$ cat src/rtl/axi4_lite_mem_slave_if.sv
// AXI4-Lite bus bundle for axi4_lite_mem_slave.
// Carries the five AXI4-Lite channels (AW, W, B, AR, R) under their original
// S_AXI_* names. The master modport drives requests and ready-for-response
// signals; the slave modport drives the ready-for-request and response signals.
interface axi4_lite_mem_slave_if #(
   parameter int ADDRESS_WIDTH = 32,
   parameter int DATA_WIDTH    = 32
);
   logic [ADDRESS_WIDTH-1:0]  S_AXI_AWADDR;
   logic                      S_AXI_AWVALID;
   logic                      S_AXI_AWREADY;
   logic [DATA_WIDTH-1:0]     S_AXI_WDATA;
   logic [DATA_WIDTH/8-1:0]   S_AXI_WSTRB;
   logic                      S_AXI_WVALID;
   logic                      S_AXI_WREADY;
   logic [1:0]                S_AXI_BRESP;
   logic                      S_AXI_BVALID;
   logic                      S_AXI_BREADY;
   logic [ADDRESS_WIDTH-1:0]  S_AXI_ARADDR;
   logic                      S_AXI_ARVALID;
   logic                      S_AXI_ARREADY;
   logic [DATA_WIDTH-1:0]     S_AXI_RDATA;
   logic [1:0]                S_AXI_RRESP;
   logic                      S_AXI_RVALID;
   logic                      S_AXI_RREADY;

   modport master (
      output S_AXI_AWADDR, S_AXI_AWVALID, S_AXI_WDATA, S_AXI_WSTRB, S_AXI_WVALID,
             S_AXI_BREADY, S_AXI_ARADDR, S_AXI_ARVALID, S_AXI_RREADY,
      input  S_AXI_AWREADY, S_AXI_WREADY, S_AXI_BRESP, S_AXI_BVALID,
             S_AXI_ARREADY, S_AXI_RDATA, S_AXI_RRESP, S_AXI_RVALID
   );

   modport slave (
      input  S_AXI_AWADDR, S_AXI_AWVALID, S_AXI_WDATA, S_AXI_WSTRB, S_AXI_WVALID,
             S_AXI_BREADY, S_AXI_ARADDR, S_AXI_ARVALID, S_AXI_RREADY,
      output S_AXI_AWREADY, S_AXI_WREADY, S_AXI_BRESP, S_AXI_BVALID,
             S_AXI_ARREADY, S_AXI_RDATA, S_AXI_RRESP, S_AXI_RVALID
   );
endinterface

$ cat src/rtl/axi4_lite_mem_slave.sv
// AXI4-Lite memory slave: DATA_DEPTH words of DATA_WIDTH bits, byte-strobed
// writes, independent read and write state machines.
// Ports:
//   ACLK    - sole clock, rising edge
//   ARESETN - asynchronous active-low reset (clears memory and both FSMs)
//   s_axi   - AXI4-Lite slave modport (AW, W, B, AR, R channels)
// Word index = address >> log2(DATA_WIDTH/8). Indices >= DATA_DEPTH answer
// SLVERR, leave memory untouched and read back zero; all else is OKAY.
module axi4_lite_mem_slave #(
   parameter int ADDRESS_WIDTH = 32,
   parameter int DATA_WIDTH    = 32,
   parameter int DATA_DEPTH    = 32
) (
   input  logic                  ACLK,
   input  logic                  ARESETN,
   axi4_lite_mem_slave_if.slave  s_axi
);
   localparam int unsigned STRB_W = DATA_WIDTH / 8;
   localparam int unsigned OFFS   = $clog2(STRB_W);
   localparam logic [1:0]  RESP_OKAY   = 2'b00;
   localparam logic [1:0]  RESP_SLVERR = 2'b10;

   typedef enum logic [1:0] {W_IDLE, W_ADDR, W_DATA, W_RESP} w_state_t;
   typedef enum logic       {R_IDLE, R_DATA} r_state_t;

   w_state_t                 w_state_q, w_state_d;
   r_state_t                 r_state_q, r_state_d;
   logic [ADDRESS_WIDTH-1:0] awaddr_q, awaddr_d;
   logic [DATA_WIDTH-1:0]    wdata_q, wdata_d;
   logic [STRB_W-1:0]        wstrb_q, wstrb_d;
   logic [1:0]               bresp_q, bresp_d;
   logic [DATA_WIDTH-1:0]    rdata_q, rdata_d;
   logic [1:0]               rresp_q, rresp_d;
   logic [DATA_WIDTH-1:0]    mem_q [DATA_DEPTH];
   logic [DATA_WIDTH-1:0]    mem_d [DATA_DEPTH];

   logic                     commit;
   logic [ADDRESS_WIDTH-1:0] cm_addr, cm_idx;
   logic [DATA_WIDTH-1:0]    cm_data;
   logic [STRB_W-1:0]        cm_strb;
   logic [ADDRESS_WIDTH-1:0] ar_idx;

   // Write path. The commit always happens on the edge of the later
   // handshake, using the live bus value for whichever half arrives then
   // and the holding register for the half that arrived earlier.
   always_comb begin
      w_state_d = w_state_q;
      awaddr_d  = awaddr_q;
      wdata_d   = wdata_q;
      wstrb_d   = wstrb_q;
      bresp_d   = bresp_q;
      mem_d     = mem_q;
      commit    = 1'b0;
      cm_addr   = awaddr_q;
      cm_data   = wdata_q;
      cm_strb   = wstrb_q;
      case (w_state_q)
         W_IDLE: begin
            if (s_axi.S_AXI_AWVALID) awaddr_d = s_axi.S_AXI_AWADDR;
            if (s_axi.S_AXI_WVALID) begin
               wdata_d = s_axi.S_AXI_WDATA;
               wstrb_d = s_axi.S_AXI_WSTRB;
            end
            if (s_axi.S_AXI_AWVALID && s_axi.S_AXI_WVALID) begin
               commit    = 1'b1;
               cm_addr   = s_axi.S_AXI_AWADDR;
               cm_data   = s_axi.S_AXI_WDATA;
               cm_strb   = s_axi.S_AXI_WSTRB;
               w_state_d = W_RESP;
            end else if (s_axi.S_AXI_AWVALID) begin
               w_state_d = W_ADDR;
            end else if (s_axi.S_AXI_WVALID) begin
               w_state_d = W_DATA;
            end
         end
         W_ADDR: begin
            if (s_axi.S_AXI_WVALID) begin
               wdata_d   = s_axi.S_AXI_WDATA;
               wstrb_d   = s_axi.S_AXI_WSTRB;
               commit    = 1'b1;
               cm_data   = s_axi.S_AXI_WDATA;
               cm_strb   = s_axi.S_AXI_WSTRB;
               w_state_d = W_RESP;
            end
         end
         W_DATA: begin
            if (s_axi.S_AXI_AWVALID) begin
               awaddr_d  = s_axi.S_AXI_AWADDR;
               commit    = 1'b1;
               cm_addr   = s_axi.S_AXI_AWADDR;
               w_state_d = W_RESP;
            end
         end
         W_RESP: begin
            if (s_axi.S_AXI_BREADY) w_state_d = W_IDLE;
         end
         default: w_state_d = W_IDLE;
      endcase

      // An address matching no word is out of range: SLVERR, no update.
      cm_idx = cm_addr >> OFFS;
      if (commit) begin
         bresp_d = RESP_SLVERR;
         for (int unsigned i = 0; i < DATA_DEPTH; i++) begin
            if (cm_idx == ADDRESS_WIDTH'(i)) begin
               bresp_d = RESP_OKAY;
               for (int unsigned b = 0; b < STRB_W; b++) begin
                  if (cm_strb[b]) mem_d[i][b*8 +: 8] = cm_data[b*8 +: 8];
               end
            end
         end
      end
   end

   // Read path. Data is taken from mem_q, so a read captured on a commit
   // edge sees the pre-write contents.
   always_comb begin
      r_state_d = r_state_q;
      rdata_d   = rdata_q;
      rresp_d   = rresp_q;
      ar_idx    = s_axi.S_AXI_ARADDR >> OFFS;
      case (r_state_q)
         R_IDLE: begin
            if (s_axi.S_AXI_ARVALID) begin
               r_state_d = R_DATA;
               rdata_d   = '0;
               rresp_d   = RESP_SLVERR;
               for (int unsigned i = 0; i < DATA_DEPTH; i++) begin
                  if (ar_idx == ADDRESS_WIDTH'(i)) begin
                     rdata_d = mem_q[i];
                     rresp_d = RESP_OKAY;
                  end
               end
            end
         end
         R_DATA: begin
            if (s_axi.S_AXI_RREADY) r_state_d = R_IDLE;
         end
         default: r_state_d = R_IDLE;
      endcase
   end

   always_ff @(posedge ACLK or negedge ARESETN) begin
      if (!ARESETN) begin
         w_state_q <= W_IDLE;
         r_state_q <= R_IDLE;
         awaddr_q  <= '0;
         wdata_q   <= '0;
         wstrb_q   <= '0;
         bresp_q   <= RESP_OKAY;
         rdata_q   <= '0;
         rresp_q   <= RESP_OKAY;
         for (int unsigned i = 0; i < DATA_DEPTH; i++) mem_q[i] <= '0;
      end else begin
         w_state_q <= w_state_d;
         r_state_q <= r_state_d;
         awaddr_q  <= awaddr_d;
         wdata_q   <= wdata_d;
         wstrb_q   <= wstrb_d;
         bresp_q   <= bresp_d;
         rdata_q   <= rdata_d;
         rresp_q   <= rresp_d;
         mem_q     <= mem_d;
      end
   end

   assign s_axi.S_AXI_AWREADY = (w_state_q == W_IDLE) || (w_state_q == W_DATA);
   assign s_axi.S_AXI_WREADY  = (w_state_q == W_IDLE) || (w_state_q == W_ADDR);
   assign s_axi.S_AXI_BVALID  = (w_state_q == W_RESP);
   assign s_axi.S_AXI_BRESP   = bresp_q;
   assign s_axi.S_AXI_ARREADY = (r_state_q == R_IDLE);
   assign s_axi.S_AXI_RVALID  = (r_state_q == R_DATA);
   assign s_axi.S_AXI_RDATA   = rdata_q;
   assign s_axi.S_AXI_RRESP   = rresp_q;
endmodule

$ cat src/flat_wrapper.sv
// flat-port wrapper written by rule: the top's interface ports become plain ports
module axi4_lite_mem_slave_flat 
#(
   parameter int ADDRESS_WIDTH = 32,
   parameter int DATA_WIDTH    = 32,
   parameter int DATA_DEPTH    = 32
)
  (ACLK, ARESETN, s_axi_S_AXI_AWADDR, s_axi_S_AXI_AWVALID, s_axi_S_AXI_WDATA, s_axi_S_AXI_WSTRB, s_axi_S_AXI_WVALID, s_axi_S_AXI_BREADY, s_axi_S_AXI_ARADDR, s_axi_S_AXI_ARVALID, s_axi_S_AXI_RREADY, s_axi_S_AXI_AWREADY, s_axi_S_AXI_WREADY, s_axi_S_AXI_BRESP, s_axi_S_AXI_BVALID, s_axi_S_AXI_ARREADY, s_axi_S_AXI_RDATA, s_axi_S_AXI_RRESP, s_axi_S_AXI_RVALID);
  axi4_lite_mem_slave_if #(.ADDRESS_WIDTH(ADDRESS_WIDTH), .DATA_WIDTH(DATA_WIDTH)) s_axi_i ();
  input  logic ACLK;
  input  logic ARESETN;
  input wire logic [$bits(s_axi_i.S_AXI_AWADDR)-1:0] s_axi_S_AXI_AWADDR;
  input wire logic [$bits(s_axi_i.S_AXI_AWVALID)-1:0] s_axi_S_AXI_AWVALID;
  input wire logic [$bits(s_axi_i.S_AXI_WDATA)-1:0] s_axi_S_AXI_WDATA;
  input wire logic [$bits(s_axi_i.S_AXI_WSTRB)-1:0] s_axi_S_AXI_WSTRB;
  input wire logic [$bits(s_axi_i.S_AXI_WVALID)-1:0] s_axi_S_AXI_WVALID;
  input wire logic [$bits(s_axi_i.S_AXI_BREADY)-1:0] s_axi_S_AXI_BREADY;
  input wire logic [$bits(s_axi_i.S_AXI_ARADDR)-1:0] s_axi_S_AXI_ARADDR;
  input wire logic [$bits(s_axi_i.S_AXI_ARVALID)-1:0] s_axi_S_AXI_ARVALID;
  input wire logic [$bits(s_axi_i.S_AXI_RREADY)-1:0] s_axi_S_AXI_RREADY;
  output wire logic [$bits(s_axi_i.S_AXI_AWREADY)-1:0] s_axi_S_AXI_AWREADY;
  output wire logic [$bits(s_axi_i.S_AXI_WREADY)-1:0] s_axi_S_AXI_WREADY;
  output wire logic [$bits(s_axi_i.S_AXI_BRESP)-1:0] s_axi_S_AXI_BRESP;
  output wire logic [$bits(s_axi_i.S_AXI_BVALID)-1:0] s_axi_S_AXI_BVALID;
  output wire logic [$bits(s_axi_i.S_AXI_ARREADY)-1:0] s_axi_S_AXI_ARREADY;
  output wire logic [$bits(s_axi_i.S_AXI_RDATA)-1:0] s_axi_S_AXI_RDATA;
  output wire logic [$bits(s_axi_i.S_AXI_RRESP)-1:0] s_axi_S_AXI_RRESP;
  output wire logic [$bits(s_axi_i.S_AXI_RVALID)-1:0] s_axi_S_AXI_RVALID;
  assign s_axi_i.S_AXI_AWADDR = s_axi_S_AXI_AWADDR;
  assign s_axi_i.S_AXI_AWVALID = s_axi_S_AXI_AWVALID;
  assign s_axi_i.S_AXI_WDATA = s_axi_S_AXI_WDATA;
  assign s_axi_i.S_AXI_WSTRB = s_axi_S_AXI_WSTRB;
  assign s_axi_i.S_AXI_WVALID = s_axi_S_AXI_WVALID;
  assign s_axi_i.S_AXI_BREADY = s_axi_S_AXI_BREADY;
  assign s_axi_i.S_AXI_ARADDR = s_axi_S_AXI_ARADDR;
  assign s_axi_i.S_AXI_ARVALID = s_axi_S_AXI_ARVALID;
  assign s_axi_i.S_AXI_RREADY = s_axi_S_AXI_RREADY;
  assign s_axi_S_AXI_AWREADY = s_axi_i.S_AXI_AWREADY;
  assign s_axi_S_AXI_WREADY = s_axi_i.S_AXI_WREADY;
  assign s_axi_S_AXI_BRESP = s_axi_i.S_AXI_BRESP;
  assign s_axi_S_AXI_BVALID = s_axi_i.S_AXI_BVALID;
  assign s_axi_S_AXI_ARREADY = s_axi_i.S_AXI_ARREADY;
  assign s_axi_S_AXI_RDATA = s_axi_i.S_AXI_RDATA;
  assign s_axi_S_AXI_RRESP = s_axi_i.S_AXI_RRESP;
  assign s_axi_S_AXI_RVALID = s_axi_i.S_AXI_RVALID;
  axi4_lite_mem_slave #(.ADDRESS_WIDTH(ADDRESS_WIDTH), .DATA_WIDTH(DATA_WIDTH), .DATA_DEPTH(DATA_DEPTH)) u_core (.ACLK(ACLK), .ARESETN(ARESETN), .s_axi(s_axi_i));
endmodule
$ cat config.mk
export PLATFORM = ihp-sg13g2
export DESIGN_NAME = axi4_lite_mem_slave_flat
export DESIGN_NICKNAME = d
export VERILOG_FILES = /design/src/rtl/axi4_lite_mem_slave_if.sv /design/src/rtl/axi4_lite_mem_slave.sv /design/src/flat_wrapper.sv
export SDC_FILE = /design/constraint.sdc
export NUM_CORES = 2
export LEC_CHECK = 0
export BUFFER_PORTS_ARGS = -buffer_cell sg13g2_buf_2
export CAP_MARGIN = 0
export CORE_MARGIN = 20
export CORE_UTILIZATION = 50
export CTS_CLUSTER_SIZE = 7
export DETAILED_ROUTE_END_ITERATION = 16
export PLACE_DENSITY = 0.74
export SETUP_SLACK_MARGIN = 0.5
export SKIP_CTS_REPAIR_TIMING = 1
export SYNTH_ARGS = -nofsm -noshare
export SYNTH_HDL_FRONTEND = slang
export SYNTH_SLANG_ARGS = --single-unit
export TNS_END_PERCENT = 10
$ cat constraint.sdc
create_clock -name ACLK -period 2.7 [get_ports ACLK]
set_input_delay 0.405 -clock ACLK [delete_from_list [all_inputs] [get_ports ACLK]]
set_output_delay 0.405 -clock ACLK [all_outputs]
set_load 0.05 [all_outputs]
==> flow_summary.yaml <==
run_status:
  outcome: "finished with violations"
  violations: "fanout limit"
power_and_ir_drop:
  finalPower_mw: 44.5
  switching_share: 0.192
  internal-power_mw: 36.0
  ir_worst_vdd_mv: 17.7
  power.switching_mw: 8.54
  p_per_area_nw_per_um2: 424
  power_leakage_nw: 6000
  clkPwrFrac: 0.375
  combPwrFrac: 0.094
  pwr-share-seq: 0.531
placed_design:
  place.gp.congestion: 0.531
  port_buffers: 141
  post-dp-hpwl_um: 167000
  placed_cells: 4294
timing:
  skew_ns: 0.0161
  finalSetupViolCount: 0
  drv_fanout: 1
  rsz0062_at_grt: "true"
  slew_headroom: 0.792
  fmax_ghz: 0.430
  period_share: 0.861
  fin_crit_ns: 2.32
  fin_setup_tns_ns: 0
  worst_pin_slew_ns: 0.522
  hold_slack_ns: 0.142
  report.final.slew_viol_count: 0
  timing_hold_violations_final: 0
critical_path:
  crit_path_start_kind: "input port"
  cp-startpoint: "s_axi_S_AXI_ARADDR[22]"
  crit_fanout: 8
  crit_path_end_kind: "register"
  cp_common_cell: "buf_1"
  worst_ep_required_time_ns: 2.98
  cpPeakStageDelay_ns: 0.38
  crit_chain: "buf_2 > nor4_2 > nand2_1 > buf_1 > buf_1 > nor4_1 > buf_4 > buf_1 > a22oi_1 > nand4_1 > nor2_1 > a22oi_1"
  crit_type: "in -> reg"
  r2r-end: "u_core.mem_q[979]"
  reg2reg_from: "u_core.w_state_q[0]"
  timing.critical_path.slowest_stage_cell: "nor4_2"
  worstPathArrival_ns: 2.61
  reg2reg_slack_ns: 0.58
  reg2regPathDepth: 10
die:
  dieArea_sq_um: 225000
  ios: 148
  die_y_um: 475
  fp.dieW_um: 475
  initial_core_util: 0.505
  taps: 0
  num_rows: 114
  core_area_sq_um: 187000
logic_synthesis:
  syn_area_per_cell_sq_um: 23.8
  synth_common_cells: "mux2_1 (1,142), dfrbpq_1 (1,127), a22oi_1 (491)"
  ys_types: 35
  syn_area_sq_um: 94400
  syn_inst: 3973
  ys_seq_elements: 1127
  yosys_warnings: 1
  synth_top_area_share: 0.585
  synth_top_area_cell: "dfrbpq_1"
  synthFlopType: "dfrbpq_1"
  yosysMostFrequentCell: "mux2_1"
  ys_seq_area_frac: 0.585
  ys_top_cells_by_area: "dfrbpq_1 (58%), mux2_1 (22%), a22oi_1 (5.6%), buf_8 (2.4%), buf_4 (1.8%)"
global_routing:
  grtUsagemetal3: 0.229
  grt_pass1_wl_um: 325000
  grt_usage: 0.130
  grt.overflow.total: 0
  grt_busiest_layer: "Metal2"
  antenna_found_initial: 0
  grt_max_degree: 17
  grt_pass1_vias: 36700
  use_metal2: 0.290
  grt_use_metal4: 0.00601
final_layout:
  fillers: 8963
  antenna_cells: 0
  drive_gt1_frac: 0.135
  regArea_sq_um: 55200
  multi_input_area_sq_um: 32600
  areaGrowthSynthToFinish_pct: 11.2
  stdcell_count: 4511
  final_nets: 4619
worst_hold_path:
  min_from: "s_axi_S_AXI_BREADY"
  hold_class: "in -> reg"
  whs_path_depth: 2
  worstHoldEndpoint: "u_core.w_state_q[1]"
flow_run:
  max_cap_viol_count: 0
routing:
  ant_nets: 0
  dr.first_iter.drc_count: 2748
  wl_per_cell_um: 51.2
  wl_um: 231000
  via_count: 36200
  first_pass_iters: 5
  vias_per_cell: 8.02
  drc: 0
clock_tree:
  worstSkewPairLatency_ns: 0.42
  cts-buffers-inserted: 210
  cts_buffer_depth: 4
  ctsHtreeMaxLevel: 5
  clock-sinks: 1127
  cts_tree: "built"
  clk_pin_slew_ns: 0.02
  cts-root-buf: "buf_16"
critical path, delay by kind of cell:
family / cells / cell delay (ns)
compound gates: 2 / 0.22
buf+inv: 5 / 0.92
simple gates: 5 / 1.04
how the worst max path moves through the flow:
stage                                   end  slack [ns]  cells after the start
2_1_floorplan             u_core.mem_q[111]        0.91                     11
3_3_place_gp   u_core.s_axi.S_AXI_RDATA[25]        0.09                     12
3_5_place_dp              u_core.mem_q[690]        0.06                      9
4_1_cts                   u_core.mem_q[437]        0.33                      9
5_1_grt        u_core.s_axi.S_AXI_RDATA[29]        0.44                     12
6_report        u_core.s_axi.S_AXI_RDATA[2]        0.38                     12
final cells by class:
cell class | instances | area share
flip-flops and latches | 1127 | 0.526
tie cells | 2 | 0.000138
multi-input cells | 2307 | 0.311
clock buffers | 211 | 0.0911
repair buffers | 813 | 0.0697
inverters | 51 | 0.00264
cell usage in the layout, fill, tap and decap left out, drive strengths merged, types with 13 or more instances in the layout:
cell type,n
nand3,34
or2,133
nand2b,34
buf,1024
nor2b,16
and4,13
nor3,36
a21oi,21
mux2,1142
a22oi,491
dfrbpq,1127
nand4,100
nand2,90
a221oi,14
nor4,46
inv,51
o21ai,40
and2,16
nor2,57
flip-flops by register name (all words and copies together) (netlist names):
signal                     cells
u_core.awaddr_q               30
u_core.mem_q                1024
u_core.s_axi.S_AXI_BRESP       1
u_core.s_axi.S_AXI_RDATA      32
u_core.s_axi.S_AXI_RRESP       1
u_core.s_axi.S_AXI_RVALID      1
u_core.w_state_q               2
u_core.wdata_q                32
u_core.wstrb_q                 4
stage by stage:
step / utilization / cell area (sq um) / setup slack (ns)
6_report: 0.562 / 105000 / 0.375
5_1_grt: 0.562 / 105000 / 0.437
4_1_cts: 0.561 / 105000 / 0.332
3_5_place_dp: 0.509 / 95300 / 0.0633
3_3_place_gp: 0.509 / 95300 / 0.0862
2_1_floorplan: - / 94400 / 0.907
routing by layer:
metal   vias to the layer above  wire [um]
Metal1                    16400          -
Metal4                       73      12500
Metal5                        -        762
Metal2                    18100     106000
Metal3                     1571     112000
logic make-up after synthesis:
family	Yosys count	share of synthesized area
mux	1142	0.220
flops	1127	0.585
simple gates	594	0.0597
compound gates	571	0.0651
buf+inv	538	0.0706
other cells	1	0.0000769
power by group through the flow:
stage / logic, mW / registers [mW] / clock network [mW]
finish: 4.19 / 23.6 / 16.7
CTS: 4.09 / 23.7 / 16.6
global route: 4.50 / 23.7 / 17.2
floorplan: 2.25 / 23.9 / 0
global placement: 3.98 / 23.8 / 0
detailed placement: 4.06 / 23.8 / 0
Note: power is estimated with default switching activity, not from simulation.
